### config.mk
export PLATFORM = asap7
export DESIGN_NAME = uart_tx_scheduler_flat
export DESIGN_NICKNAME = d
export VERILOG_FILES = /design/src/rtl/uart_tx_scheduler_if.sv /design/src/rtl/uart_tx_scheduler.sv /design/src/flat_wrapper.sv
export SDC_FILE = /design/constraint.sdc
export NUM_CORES = 1
export LEC_CHECK = 0
export ABC_CLOCK_PERIOD_IN_PS = 600
export BUFFER_PORTS_ARGS = -buffer_cell BUFx4_ASAP7_75t_R
export CORE_MARGIN = 1.5
export CORE_UTILIZATION = 30
export CORNER = BC
export CTS_CLUSTER_DIAMETER = 8
export CTS_CLUSTER_SIZE = 16
export DETAILED_ROUTE_END_ITERATION = 12
export HOLD_SLACK_MARGIN = 2.0
export PLACE_DENSITY = 0.64
export SLEW_MARGIN = 40
export SYNTH_ARGS = -nofsm -noshare
export SYNTH_HDL_FRONTEND = slang
export SYNTH_SLANG_ARGS = --single-unit
export TNS_END_PERCENT = 30
### constraint.sdc
# times in ps, capacitances in fF
create_clock -name clock -period 600 [get_ports clock]
set_input_delay 90 -clock clock [delete_from_list [all_inputs] [get_ports clock]]
set_output_delay 90 -clock clock [all_outputs]
set_load 0.5 [all_outputs]
### src/rtl/uart_tx_scheduler_if.sv
// uart_tx_scheduler_if: per-requester valid/ready byte handshake bundle
interface uart_tx_scheduler_if #(
    parameter int NUM_REQ   = 4,
    parameter int DATA_BITS = 8
);
    logic [NUM_REQ-1:0]           req_valid;
    logic [NUM_REQ*DATA_BITS-1:0] req_data;
    logic [NUM_REQ-1:0]           req_ready;
    modport master (output req_valid, req_data, input req_ready);
    modport slave  (input req_valid, req_data, output req_ready);
endinterface

### src/rtl/uart_tx_scheduler.sv
// uart_tx_scheduler: round-robin arbiter feeding one UART transmit line
module uart_tx_scheduler #(
    parameter int NUM_REQ      = 4,
    parameter int CLKS_PER_BIT = 8,
    parameter int DATA_BITS    = 8,
    localparam int ID_W        = $clog2(NUM_REQ)
) (
    input  logic               clock,
    input  logic               reset,
    uart_tx_scheduler_if.slave bus,
    output logic               tx,
    output logic               busy,
    output logic [ID_W-1:0]    grant_id
);
    localparam int CW = CLKS_PER_BIT > 1 ? $clog2(CLKS_PER_BIT) : 1;
    localparam int BW = $clog2(DATA_BITS);
    localparam logic [CW-1:0]   C_LAST  = CW'(CLKS_PER_BIT - 1);
    localparam logic [BW-1:0]   B_LAST  = BW'(DATA_BITS - 1);
    localparam logic [ID_W-1:0] ID_LAST = ID_W'(NUM_REQ - 1);
    localparam logic [ID_W:0]   ID_NUM  = (ID_W + 1)'(NUM_REQ);

    typedef enum logic [1:0] {IDLE, START, DATA, STOP} state_t;

    state_t               r_state, w_state;
    logic [ID_W-1:0]      r_ptr, w_ptr;
    logic [ID_W-1:0]      r_grant, w_grant;
    logic [BW-1:0]        r_bit, w_bit;
    logic [CW-1:0]        r_cnt, w_cnt;
    logic [DATA_BITS-1:0] r_shift, w_shift;
    logic                 r_tx, w_tx;
    logic                 r_busy, w_busy;
    logic [ID_W-1:0]      w_win;
    logic [ID_W:0]        w_idx;
    logic                 w_any;
    logic                 w_last;
    logic [CW-1:0]        w_cnt_nxt;

    assign tx       = r_tx;
    assign busy     = r_busy;
    assign grant_id = r_grant;
    assign w_last    = r_cnt == C_LAST;
    assign w_cnt_nxt = w_last ? '0 : r_cnt + 1'b1;
    assign bus.req_ready = (reset && r_state == IDLE && w_any) ? NUM_REQ'(1) << w_win : '0;

    // first valid requester at or above the pointer, wrapping; lowest offset wins
    always_comb begin
        w_win = '0;
        w_any = 1'b0;
        w_idx = '0;
        for (int k = NUM_REQ - 1; k >= 0; k--) begin
            w_idx = {1'b0, r_ptr} + (ID_W + 1)'(k);
            w_idx = (w_idx >= ID_NUM) ? w_idx - ID_NUM : w_idx;
            if (bus.req_valid[w_idx[ID_W-1:0]]) begin
                w_win = w_idx[ID_W-1:0];
                w_any = 1'b1;
            end
        end
    end

    // frame sequencing: next state and next register values
    always_comb begin
        w_state = r_state;
        w_ptr   = r_ptr;
        w_grant = r_grant;
        w_bit   = r_bit;
        w_cnt   = r_cnt;
        w_shift = r_shift;
        w_tx    = r_tx;
        w_busy  = r_busy;
        case (r_state)
            IDLE: begin
                w_tx   = 1'b1;
                w_busy = 1'b0;
                if (w_any) begin
                    w_shift = bus.req_data[w_win*DATA_BITS +: DATA_BITS];
                    w_grant = w_win;
                    w_tx    = 1'b0;
                    w_busy  = 1'b1;
                    w_cnt   = '0;
                    w_state = START;
                end
            end
            START: begin
                w_cnt = w_cnt_nxt;
                if (w_last) begin
                    w_tx    = r_shift[0];
                    w_shift = r_shift >> 1;
                    w_bit   = '0;
                    w_state = DATA;
                end
            end
            DATA: begin
                w_cnt = w_cnt_nxt;
                if (w_last && r_bit == B_LAST) begin
                    w_tx    = 1'b1;
                    w_state = STOP;
                end else if (w_last) begin
                    w_tx    = r_shift[0];
                    w_shift = r_shift >> 1;
                    w_bit   = r_bit + 1'b1;
                end
            end
            default: begin
                w_cnt = w_cnt_nxt;
                if (w_last) begin
                    w_busy  = 1'b0;
                    w_ptr   = (r_grant == ID_LAST) ? '0 : r_grant + 1'b1;
                    w_state = IDLE;
                end
            end
        endcase
    end

    // state register with synchronous active-low reset; aborts any frame in flight
    always_ff @(posedge clock) begin
        if (!reset) begin
            r_state <= IDLE;
            r_ptr   <= '0;
            r_grant <= '0;
            r_bit   <= '0;
            r_cnt   <= '0;
            r_shift <= '0;
            r_tx    <= 1'b1;
            r_busy  <= 1'b0;
        end else begin
            r_state <= w_state;
            r_ptr   <= w_ptr;
            r_grant <= w_grant;
            r_bit   <= w_bit;
            r_cnt   <= w_cnt;
            r_shift <= w_shift;
            r_tx    <= w_tx;
            r_busy  <= w_busy;
        end
    end
endmodule

### src/flat_wrapper.sv
// flat-port wrapper written by rule: the top's interface ports become plain ports
module uart_tx_scheduler_flat 
#(
    parameter int NUM_REQ      = 4,
    parameter int CLKS_PER_BIT = 8,
    parameter int DATA_BITS    = 8,
    localparam int ID_W        = $clog2(NUM_REQ)
)
  (clock, reset, tx, busy, grant_id, bus_req_valid, bus_req_data, bus_req_ready);
  uart_tx_scheduler_if #(.NUM_REQ(NUM_REQ), .DATA_BITS(DATA_BITS)) bus_i ();
  input  logic clock;
  input  logic reset;
  output logic tx;
  output logic busy;
  output logic [ID_W-1:0] grant_id;
  input wire logic [$bits(bus_i.req_valid)-1:0] bus_req_valid;
  input wire logic [$bits(bus_i.req_data)-1:0] bus_req_data;
  output wire logic [$bits(bus_i.req_ready)-1:0] bus_req_ready;
  assign bus_i.req_valid = bus_req_valid;
  assign bus_i.req_data = bus_req_data;
  assign bus_req_ready = bus_i.req_ready;
  uart_tx_scheduler #(.NUM_REQ(NUM_REQ), .CLKS_PER_BIT(CLKS_PER_BIT), .DATA_BITS(DATA_BITS)) u_core (.clock(clock), .reset(reset), .bus(bus_i), .tx(tx), .busy(busy), .grant_id(grant_id));
endmodule
==> results of run 1 <==
-- how the worst max path moves through the flow --
stage,start,to,depth (start not counted),slack [ps]
3_5_place_dp,bus_req_valid[3],bus_req_ready[2],6,262
2_1_floorplan,bus_req_valid[2],bus_req_ready[0],7,303
3_3_place_gp,bus_req_valid[3],bus_req_ready[0],6,265
5_1_grt,bus_req_valid[3],bus_req_ready[2],6,253
4_1_cts,bus_req_valid[3],bus_req_ready[2],6,262
6_report,bus_req_valid[3],bus_req_ready[0],6,262
-- layout make-up --
class	count	area share
sequential	22	0.230
timing repair buffer	45	0.165
tap	62	0.0649
multi-input combinational	132	0.496
inverter	23	0.0361
clock buffer	3	0.00785
-- synth_stat cells, drive strengths merged --
| cell type | count | area, um2 |
|---|---|---|
| AND2 | 12 | 1.05 |
| AND3 | 7 | 0.612 |
| AND4 | 1 | 0.102 |
| AND5 | 1 | 0.117 |
| AO21 | 20 | 1.75 |
| AO211 | 1 | 0.233 |
| AO22 | 1 | 0.146 |
| AO221 | 5 | 0.729 |
| AO32 | 7 | 0.816 |
| AOI21 | 5 | 0.583 |
| AOI211 | 1 | 0.175 |
| AOI221 | 1 | 0.204 |
| BUF | 11 | 0.977 |
| DFFHQN | 22 | 6.42 |
| INV | 23 | 1.01 |
| MAJ | 1 | 0.131 |
| NAND2 | 13 | 1.20 |
| NOR2 | 4 | 0.350 |
| NOR3 | 1 | 0.160 |
| OA21 | 7 | 0.714 |
| OA211 | 18 | 2.10 |
| OAI21 | 3 | 0.350 |
| OR2 | 4 | 0.350 |
| OR3 | 8 | 0.700 |
| OR4 | 8 | 0.816 |
| OR5 | 1 | 0.117 |
| XOR2 | 2 | 0.321 |
-- registers in the layout, indices dropped and copies added, names as in the netlist --
| name | flops |
|---|---|
| u_core.tx | 1 |
| u_core.r_shift | 8 |
| u_core.grant_id | 2 |
| u_core.r_bit | 3 |
| u_core.r_state | 2 |
| u_core.r_ptr | 2 |
| u_core.busy | 1 |
| u_core.r_cnt | 3 |
-- metal layers --
layer | GRT usage | wire length, um | vias to the layer above
M7 | 0 | 0 | -
M6 | 0 | 0 | 0
M5 | 0.0243 | 39 | 0
M4 | 0.0182 | 50 | 30
M3 | 0.0821 | 222 | 127
M2 | 0.110 | 225 | 957
M1 | - | - | 761
-- through the flow --
step	total power (uW)	hold WS [ps]	worst slack (ps)
after floorplan	94.3	44.4	303
after global placement	107	45.8	265
after detailed placement	107	45.9	262
after CTS	130	47.1	262
after global routing	133	48.7	253
final	129	46.8	262
-- power by group through the flow --
stage | Combinational [uW] | Sequential [uW] | Clock [uW]
global placement | 41.7 | 65.5 | 0
CTS | 41.7 | 63.4 | 24.5
finish | 41.5 | 63.3 | 24.2
floorplan | 29.7 | 64.7 | 0
detailed placement | 41.7 | 65.5 | 0
global route | 43.5 | 63.6 | 25.9
-- logic make-up after synthesis --
logic type      count (synthesis)  share of synthesized area
xor+xnor                        2                     0.0144
fa+ha+maj                       1                    0.00591
flops                          22                      0.289
buf+inv                        34                     0.0892
simple gates                   60                      0.251
compound gates                 69                      0.351
-- critical path: cells and delay by family --
| kind | cells | cell delay (ps) |
|---|---|---|
| AOI/OAI and AO/OA | 2 | 83 |
| and+or+nand+nor | 1 | 28 |
| buffers and inverters | 3 | 45 |
==> impl_summary.md, run 1 <==
Status
The run finished with clean final reports.

Clock network
The number of buffers created by CTS is 3. CTS built an H-tree with a depth of 1. The CTS tree is done.

The post-CTS setup repair buffer count is 0. The cell chosen for the clock root is BUFx2. Clock-pin slew was measured on the worst setup and hold paths at 28 ps.

The clock net in this run drives a total of 22 sinks. The total of hold buffers inserted after clock tree synthesis is 0. The number of resized instances in the post-cts repair step is 0. Clock latency on the worst-skew pair, taken at its later pin, is 36 ps.

The maximum count of clock buffers along a single path is 2.

Power
The share of total power dissipated in the clock network is 0.188. Across the VDD grid, the largest voltage drop is 1.07 mV. The analysis attributes to net switching a power of 37.6 uW.

The fraction of power consumed by sequential logic is 0.491. The switching power as a share of total power is 0.291. The internal power consumption is 91.5 uW. The combinational power share is 0.322. In this run the power density over the cells is 4630 nW/um2. Summed over all cells, the static leakage comes to 0.0172 uW.

Timing
In the finished design, the share of the clock period the worst path needs comes to 0.564. After routing, the total negative slack on setup checks comes to 0 ps. Headroom to the max-slew limit came out at 0.755. The final period demand of the worst path is 338 ps. For the final database, setup skew stands at 2.57 ps. For this run, the top clock speed supported by timing is 2.96 GHz. The count of final hold-check violations came to 0. Setup repair after global routing left no endpoint under its margin. The number of setup violations in the final report is 0. For the pin with the worst max-slew slack, the measured transition is 78.6 ps. The number of pins exceeding their max-slew limit in the final report is 0.

Die
The area of the die is 135 um2. The vertical extent of the die is 11.6 um. For this design the top-level I/O count stands at 46. The effective utilization at floorplan is 0.309. The standard cell core area is 71.9 um2.

The initialized floorplan defines 31 standard-cell rows. The width of the die is 11.6 um.

Min path
The startpoint identified for the worst hold timing path is u_core.r_shift[7]. The endpoint of the worst hold-timing path is u_core.r_shift[7]. The worst hold path class is flop to flop. Along the worst hold path, the cell count comes to 2.

Setup path
The endpoint kind of the worst setup timing path is a primary output. The number of cells on the worst reg-to-reg path is 5. Traced cell by cell, the critical path runs through BUFx4, INVx1, AOI221x1, OAI21x1, AND3x1, BUFx4. The highest cell delay on the worst timing path is 51 ps.

The worst setup path is launched from an input pin. Counting stages on the worst path, the most repeated cell is BUFx4. The reg-to-reg critical path endpoint is u_core.r_shift[6]. The required time of the worst setup path is 510 ps. Of all nets on the critical path, the largest fanout is 14.

The worst register-to-register path begins at u_core.r_ptr[0]. Data arrives at the worst endpoint at 248 ps. The critical path in this run is classified as input pin to primary output. Setup slack on the worst reg-to-reg path comes out at 365 ps. The library cell contributing the largest single delay on the critical path is OAI21x1.

Global route
The global-route total usage across every layer is 0.0476. Entering global routing, the biggest net connects 21 pins. The total overflow left after global routing is 0. The number of global-route vias before repair is 1743. The first global-routing pass estimated 834 um of wire.

Drt
After the first detailed-routing iteration, the DRC count stood at 48. After detailed routing, the number of vias per cell comes to 6.53. The detail route stage leaves a number of antenna-violating nets equal to 0.

The final layout contains routed wiring with a total length of 537 um. Across all layers, the routed design uses 1875 vias. After detailed routing, the average wire length per cell comes to 1.87 um. The final routed DRC violation total is 0. The length of the first detailed-routing pass in iterations is 3.

Run
The tool flagged a number of max-cap violations equal to 0.

Synth
The synthesized design contains 22 register bits. The number of standard cells after synthesis is 188. For this run, the number of Yosys warnings is 1. Counting every net in the synthesized netlist gives 226. The netlist uses 30 different library cells.

The share of synthesized area occupied by flip-flops and latches is 0.289. After synthesis, the mean cell area works out to 0.118 um2. The total standard cell area after synthesis is 22.2 um2.

Placement
Summed over all nets, the half-perimeter wirelength after detailed placement is 424 um. During placement, the flow inserted port buffers numbering 45. The number of cells after detailed placement is 284. The placed instances occupy a cell area of 27.6 um2. The final weighted congestion in routability-driven placement is 0.517.

Cells and area
The fraction of layout instances using a drive strength above 1 is 0.422. Summing all multi-input logic gate instances after layout gives 13.8 um2. After filler insertion, the fill cell instance count of the layout stands at 360. The most frequent standard cell in the layout excluding fill and tap cells is BUFx4. The net count reported at finish is 265. The number of antenna diodes in the final layout is 0. The utilization of the core after routing is 0.388. The final instance area is 27.9 um2.

Relative to the synthesized area, the layout overhead comes to 25.4%. Excluding fillers, the count of instances in the completed layout stands at 287. The register area is 6.42 um2.

In the layout the commonest cells are BUFx4 (45), INVx1 (23), DFFHQNx1 (22).
Note: power is estimated with default switching activity, not from simulation.
==> run 2: changes to the inputs <==
- ABC_CLOCK_PERIOD_IN_PS: 600 -> 324
- clock period: 600 -> 324 ps (I/O delays scaled with it)
==> run 2 against run 1 <==
Setup slack worse by 230 ps. Clock skew increased by 0.42 ps. Total power is 89% higher. Sequential cell count is the same. Non-clock buffer count is the same.
==> impl_summary.md, run 2 (synthesis gave the netlist of run 1 again) <==
Status
Run status: complete, no violations (unchanged).

Clock network
The H-tree depth is 1 (unchanged). The number of sinks driven by the clock tree is 22 (unchanged). The number of buffers created by CTS is 3 (unchanged). The clock latency reported for the late side of the worst-skew pair is 37 ps (was 36 ps). The maximum count of clock buffers along a single path is 2 (unchanged). The cell chosen for the clock root is BUFx2 (unchanged). The post-CTS setup repair buffer count was 0 (unchanged).

The CTS tree was done (unchanged). The number of resized instances in the post-cts repair step came to 0 (unchanged). The clock slew at the register clock pins of the worst setup and hold paths is 31 ps (was 28 ps). The total of hold buffers inserted after clock tree synthesis is 0 (unchanged).

Placement
The HPWL reported at the end of detailed placement is 425 um (was 424 um). The post-placement worst setup slack is 68.4 ps (was 262 ps). The count of buffers inserted at the top-level ports is 45 (unchanged).

The final weighted congestion in routability-driven placement is 0.514 (was 0.517).

Drt
The total routed wire length on the M2 layer is 227 um (was 225 um). The total wirelength of the detailed-routed design is 538 um (was 537 um). The final antenna-violating net count came to 0 (unchanged). The average detailed-routed wire length per instance is 1.87 um (about the same).

The length of the first detailed-routing pass in iterations was 4 (was 3). The final routed DRC violation total is 0 (unchanged). The via count normalized by instance count is 6.44 (was 6.53). The M3 wire length is 231 um (was 222 um). The M4 wire length is 45 um (was 50 um). The routed via count is 1855 (was 1875). The violation count after the first detailed-route iteration is 28 (was 48).

Global route
The global-route congestion overflow total came to 0 (unchanged). The global-route total usage across every layer came to 0.0487 (was 0.0476). The number of global-route vias before repair is 1779 (was 1743).

The maximum number of pins on one net before global-route repair is 21 (unchanged). The global-route wire length before repair is 858 um (was 834 um).

Power
The fraction of power consumed by sequential logic is 0.482 (was 0.491). The combinational power share came to 0.316 (was 0.322). The internal power consumption is 171 uW (was 91.5 uW). The switching power of the nets is 72.2 uW (was 37.6 uW). The clock share of power is 0.202 (was 0.188). The peak supply drop came to 2.18 mV (was 1.07 mV).

The switching power as a share of total power came to 0.297 (was 0.291). The power after layout is 243 uW (was 129 uW). The power per standard cell area came to 8710 nW/um2 (was 4630 nW/um2). The leakage power of the design came to 0.0172 uW (about the same).

Die
The effective utilization at floorplan is 0.309 (unchanged). The vertical extent of the die is 11.6 um (unchanged). The width of the die was 11.6 um (unchanged).

The standard cell core area is 71.9 um2 (unchanged). The number of core rows is 31 (unchanged). The area of the die was 135 um2 (unchanged). The I/O pin count is 46 (unchanged).

Timing
RSZ-0062 raised after global routing: no (unchanged). The worst setup margin was 33.6 ps (was 262 ps). The transition time of the tightest slew-check pin is 78.2 ps (was 78.6 ps).

The worst clock skew is 3.00 ps (was 2.57 ps). Static timing analysis puts the maximum clock frequency at 3.44 GHz. The final period demand of the worst path is 290 ps. The final worst-path cycle share is 0.896. The count of final hold-check violations is 0 (unchanged). The number of setup violations in the final report is 0 (unchanged). The worst slew margin relative to its limit is 0.756 (was 0.755). The hold slack is 35.1 ps (was 46.8 ps). The total negative setup slack is 0 ps (unchanged). The number of pins exceeding their max-slew limit in the final report is 0 (unchanged).

Min path
The endpoint of the worst hold-timing path is u_core.r_state[0] (was u_core.r_shift[7]). The instance count along the most critical hold path is 2 (unchanged). The worst hold path class is input pin to flop (was flop to flop). The launch instance of the worst min-delay path is reset (was u_core.r_shift[7]).

Cells and area
The area growth from synthesis to layout is 25.7% (was 25.4%). The number of antenna diodes came to 0 (unchanged). The utilization of the core after routing was 0.389 (was 0.388). The number of flip-flops under the largest register name is 8 (unchanged). Biggest regs: u_core.r_shift: 8 flops, u_core.r_bit: 3 flops, u_core.r_cnt: 3 flops (unchanged). The most frequent standard cell in the layout excluding fill and tap cells is BUFx4 (unchanged). The fraction of layout instances using a drive strength above 1 was 0.425 (was 0.422). The net count reported at finish is 265 (unchanged). The register bank with the most flops is u_core.r_shift (unchanged). Highest-count cells in the layout ignoring fill and taps: BUFx4 (45), INVx1 (23), DFFHQNx1 (22) (unchanged).

Setup path
CP cell instances: AOI221x1, OAI21x1, AND3x1, BUFx4 (was BUFx4, INVx1, AOI221x1, OAI21x1, AND3x1, BUFx4). The required time of the worst setup path is 275 ps (was 510 ps). The critical setup path kind is flop to primary output (was input pin to primary output).

The arrival time of the worst setup path is 242 ps (was 248 ps). The combined buffer and inverter count along the critical path is 1 (was 3). The launching element type of the critical path is a flop (was input pin).

The highest cell delay on the worst timing path is 60 ps (was 51 ps). The library cell contributing the largest single delay on the critical path was DFFHQNx1 (was OAI21x1). The startpoint of the lowest-slack register-to-register path is u_core.r_ptr[0] (unchanged).

The maximum fanout count along the critical path is 14 (unchanged). The worst setup path startpoint is u_core.r_ptr[0] (was bus_req_valid[3]). The gate family responsible for the most delay along the worst path is compound AO/OA/AOI/OAI gates (unchanged). The cell depth of the worst flop-to-flop path is 5 (unchanged). The reg-to-reg critical path endpoint is u_core.r_shift[6] (unchanged).

The endpoint kind of the worst setup timing path is a primary output (unchanged). The slack of the worst reg-to-reg path was 91 ps (was 365 ps).

Run
The number of maximum-capacitance violations is 0 (unchanged).
## run 2: cell types whose count changed in the layout (fill, tap and decap cells not counted), sizes merged
cell / delta
INV: +1
## run 2: per-layer routing
metal  part of all wire  GRT usage
M2                 0.42      0.116
M3                 0.43     0.0837
M4                0.084     0.0188
M5                0.063     0.0215
M6                    0          0
M7                    0          0
## run 2: cell type report
class                           instances  area [um2]
Clock buffer                            3       0.219
Clock inverter                          1      0.0729
Fill cell                             391        43.9
Inverter                               23        1.01
Multi-Input combinational cell        132        13.8
Sequential cell                        22        6.42
Tap cell                               62        1.81
Timing Repair Buffer                   45        4.59
## run 2: power by group through the flow
stage                     sequential [uW]  combinational, uW  clock, uW
final                                 117               76.9       49.1
after global routing                  118               80.5       52.3
after CTS                             117               77.3       50.1
after detailed placement              121               77.1          0
after global placement                121               77.0          0
after floorplan                       120               54.9          0
## run 2: how the worst max path moves through the flow
stage | to | slack, ps | depth (start not counted)
6_report | bus_req_ready[2] | 34 | 4
5_1_grt | bus_req_ready[2] | 21 | 4
4_1_cts | bus_req_ready[2] | 33 | 4
3_5_place_dp | bus_req_ready[2] | 68 | 6
3_3_place_gp | bus_req_ready[0] | 72 | 6
2_1_floorplan | bus_req_ready[0] | 110 | 7
## run 2: metrics by stage
stage | cells | cell area [um2]
2_1_floorplan | 188 | 22.2
3_3_place_gp | 284 | 27.6
3_5_place_dp | 284 | 27.6
4_1_cts | 288 | 27.9
5_1_grt | 288 | 27.9
6_report | 288 | 27.9
## run 2: worst reg2reg max path, stage delays in order, from the launching register on
cell      delay, ps
DFFHQNx1         60
AOI221x1         46
OAI21x1          52
AND2x2           27
AO221x1          22
AO32x1           18
==> run 3: changes to the inputs <==
- ABC_AREA: unset -> 1
- PLACE_DENSITY: 0.64 -> 0.62
==> run 3 against run 2 <==
Sequential cell count is the same. Critical endpoint is now bus_req_ready[1]. Critical path type unchanged. Non-clock buffer count grew 8. Worst hold slack lost 4.6 ps. Synthesized area grew 41%. Core utilization shrank 2.1 points. Clock skew shrank 0.69 ps. Highest routed layer unchanged.
==> impl_summary.md, run 3 <==
Power
The combinational power share was 0.461 (was 0.316). The fraction of power consumed by sequential logic came to 0.398 (was 0.482). The clock share of power is 0.141 (was 0.202). The power per standard cell area was 8190 nW/um2 (was 8710 nW/um2). The internal power consumption is 196 uW (was 171 uW). The leakage power of the design is 0.0232 uW (was 0.0172 uW). The switching power of the nets is 110 uW (was 72.2 uW). The switching power as a share of total power came to 0.360 (was 0.297). The peak supply drop is 2.59 mV (was 2.18 mV). The power after layout is 306 uW (was 243 uW).

Run
The number of maximum-capacitance violations came to 0 (unchanged).

Drt
The via count normalized by instance count is 5.47 (was 6.44). The final routed DRC violation total is 0 (unchanged). The average detailed-routed wire length per instance is 1.44 um (was 1.87 um).

The violation count after the first detailed-route iteration came to 19 (was 28). The total wirelength of the detailed-routed design is 580 um (was 538 um). The final antenna-violating net count is 0 (unchanged). The M4 wire length is 31 um (was 45 um).

The length of the first detailed-routing pass in iterations came to 2 (was 4). The total routed wire length on the M2 layer is 256 um (was 227 um). The M3 wire length came to 265 um (was 231 um). The routed via count was 2203 (was 1855).

Global route
The global-route total usage across every layer is 0.0417 (was 0.0487). The number of global-route vias before repair came to 2184 (was 1779). The global-route wire length before repair is 996 um (was 858 um). The maximum number of pins on one net before global-route repair was 16 (was 21).

The global-route congestion overflow total was 0 (unchanged).

Cells and area
The fraction of layout instances using a drive strength above 1 is 0.359 (was 0.425). The most frequent standard cell in the layout excluding fill and tap cells is INVx1 (was BUFx4). The number of antenna diodes is 0 (unchanged). The register bank with the most flops is u_core.r_shift (unchanged).

The number of inserted filler cells in the final layout came to 512 (was 391). The final instance area came to 37.3 um2 (was 27.9 um2). The register area is 6.43 um2 (was 6.42 um2). The utilization of the core after routing is 0.368 (was 0.389). The area growth from synthesis to layout is 19.3% (was 25.7%). The number of flip-flops under the largest register name is 8 (unchanged).

Biggest regs: u_core.r_shift: 8 flops, u_core.r_bit: 3 flops, u_core.r_cnt: 3 flops (unchanged). The multi-input combinational cell area came to 20.1 um2 (was 13.8 um2). Highest-count cells in the layout ignoring fill and taps: INVx1 (58), BUFx4 (45), NAND2x1 (34) (was BUFx4 (45), INVx1 (23), DFFHQNx1 (22)). The net count reported at finish was 369 (was 265).

Synth
The number of standard cells after synthesis is 283 (was 188). The synthesis-stage register bit count is 22 (unchanged). Top cells by area, synth: DFFHQNx1 (21%), OAI21x1 (10%), NAND2x1 (9.5%) (was DFFHQNx1 (29%), OA211x2 (9.4%), AO21x1 (7.9%)). The post-synth net total is 321 (was 226). The most frequent cell after synthesis is INVx1 (unchanged). The total standard cell area after synthesis is 31.3 um2 (was 22.2 um2). The synthesized-area fraction occupied by adder cells is 0 (was 0.00591). The share of synthesized cell area in and, or, nand and nor gates is 0.319 (was 0.251). The parity-gate share of the synthesized area counting xor and xnor cells is 0.0163 (was 0.0144). The most used flip-flop cell after synthesis was DFFHQNx1 (unchanged).

The proportion of register bits with asynchronous set or reset after synthesis is 0 (unchanged). The number of library cell types mapped by synthesis is 31 (was 30). The synthesis warning total is 1 (unchanged).

The share of synthesized area occupied by flip-flops and latches is 0.205 (was 0.289). The dominant combinational cell family by area after synthesis is simple AND/OR/NAND/NOR gates (was compound AO/OA/AOI/OAI gates). Most frequent cells after synthesis: INVx1 (58), NAND2x1 (34), OAI21x1 (28) (was INVx1 (23), DFFHQNx1 (22), AO21x1 (20)).

The synthesized-area fraction occupied by ao, oa, aoi and oai cells came to 0.306 (was 0.351). The cell accounting for the most synthesized area is DFFHQNx1 (unchanged). The mean instance size in the synthesized netlist is 0.111 um2 (was 0.118 um2). The top cell type's share of synthesized area is 0.205 (was 0.289).

Timing
The worst clock skew is 2.31 ps (was 3.00 ps). The number of pins exceeding their max-slew limit in the final report is 0 (unchanged). The final period demand of the worst path is 313 ps (was 290 ps). The hold slack came to 30.5 ps (was 35.1 ps). The maximum clock frequency is 3.20 GHz (was 3.44 GHz).

The count of final hold-check violations is 0 (unchanged). The final worst-path cycle share is 0.966 (was 0.896). The transition time of the tightest slew-check pin is 70.5 ps (was 78.2 ps).

The total negative setup slack is 0 ps (unchanged). RSZ-0062 raised after global routing: yes (was no). The worst slew margin relative to its limit came to 0.780 (was 0.756). The number of setup violations in the final report is 0 (unchanged).

Clock network
The clock latency reported for the late side of the worst-skew pair is 35 ps (was 37 ps). The number of buffers created by CTS came to 3 (unchanged). The H-tree depth is 1 (unchanged). The cell chosen for the clock root is BUFx2 (unchanged).

The CTS tree is done (unchanged). The maximum count of clock buffers along a single path is 2 (unchanged). The number of sinks driven by the clock tree is 22 (unchanged). The clock slew at the register clock pins of the worst setup and hold paths was 26 ps (was 31 ps).

The total of hold buffers inserted after clock tree synthesis came to 0 (unchanged).

Placement
The HPWL reported at the end of detailed placement is 491 um (was 425 um). The post-place instance area was 36.8 um2 (was 27.6 um2). The final weighted congestion in routability-driven placement was 0.518 (was 0.514). The count of buffers inserted at the top-level ports is 45 (unchanged).

Die
The width of the die came to 13.2 um (was 11.6 um). The I/O pin count was 46 (unchanged). The standard cell core area is 101 um2 (was 71.9 um2).

The area of the die is 175 um2 (was 135 um2). The vertical extent of the die was 13.2 um (was 11.6 um). The number of core rows is 37 (was 31). The effective utilization at floorplan is 0.308 (was 0.309).

Setup path
The slack of the worst reg-to-reg path came to 35 ps (was 91 ps). The endpoint kind of the worst setup timing path is a primary output (unchanged). CP cell instances: INVx3, NAND2x1, AO21x1, AND2x4, NAND2x1, OA21x2, BUFx3, AND3x1, BUFx4 (was AOI221x1, OAI21x1, AND3x1, BUFx4). The required time of the worst setup path was 275 ps (about the same).

The critical setup path kind is flop to primary output (unchanged). The maximum fanout count along the critical path is 11 (was 14). The library cell contributing the largest single delay on the critical path is DFFHQNx2 (was DFFHQNx1).

The launching element type of the critical path was a flop (unchanged). The highest cell delay on the worst timing path is 59 ps (was 60 ps). The cell with the most instances on the worst path is NAND2x1. The arrival time of the worst setup path is 264 ps (was 242 ps).

Status
Run status: complete, no violations (unchanged).

Min path
The worst hold path class is input pin to flop (unchanged).
-- run 3: cell types whose count changed after synthesis, sizes merged, moves of 6 or more --
cell	previous run	this run
AO21	20	9
NAND2	13	41
OAI21	3	28
AO32	7	1
NOR2	4	35
OA211	18	8
AOI21	5	24
OR3	8	1
INV	23	64
OR4	8	0
OA21	7	15
-- run 3: layout make-up --
cell class                 instances  area share
clock buffer                       3     0.00586
inverter                          64      0.0812
multi-input combinational        187       0.538
sequential                        22       0.172
tap                               74      0.0578
timing repair buffer              53       0.145
-- run 3: power by group through the flow --
stage	combinational, uW	clock [uW]	sequential [uW]
5_1_grt	148	47.4	123
2_1_floorplan	114	0	125
3_5_place_dp	140	0	126
4_1_cts	140	44.2	122
6_report	141	43.1	122
3_3_place_gp	139	0	126
-- run 3: layer usage --
metal	GRT usage	vias to the layer above	part of all wire
M5	0.0129	0	0.047
M1	-	974	-
M2	0.0995	1117	0.44
M4	0.0116	28	0.053
M6	0	0	0
M7	0	-	0
M3	0.0788	84	0.46
-- run 3: worst paths after layout --
kind | startpoint | depth (start not counted) | to
worst max-delay path | u_core.r_ptr[0] | 9 | bus_req_ready[1]
worst min-delay path | reset | 2 | u_core.tx
worst max register to register | u_core.r_ptr[0] | 15 | u_core.r_shift[2]
worst min register to register | u_core.r_bit[1] | 2 | u_core.r_bit[1]
-- run 3: timing repair --
item	4_1_cts	5_1_grt
pin swaps	1	1
setup buffers	0	3
endpoints found under the setup margin	4	4
gates resized for setup	1	0
-- run 3: cells by family after synthesis --
kind of cell | after synthesis
AND/OR/NAND/NOR | 98
AO/OA/AOI/OAI | 86
buffers and inverters | 74
flip-flops | 22
XOR/XNOR | 3
-- run 3: worst max-delay path: cells and delay by family, from the launching register on --
family	cells	cell delay, ps
flip-flops	1	59
AND/OR/NAND/NOR	4	61
buffers and inverters	3	63
AO/OA/AOI/OAI	2	42
-- run 3: stage by stage --
| stage | cells | setup WS (ps) |
|---|---|---|
| after global routing | 403 | -1.63 |
| after global placement | 397 | 33.2 |
| final | 403 | 11.1 |
| after CTS | 400 | 0.188 |
| after detailed placement | 397 | 30.9 |
| after floorplan | 283 | 73.4 |
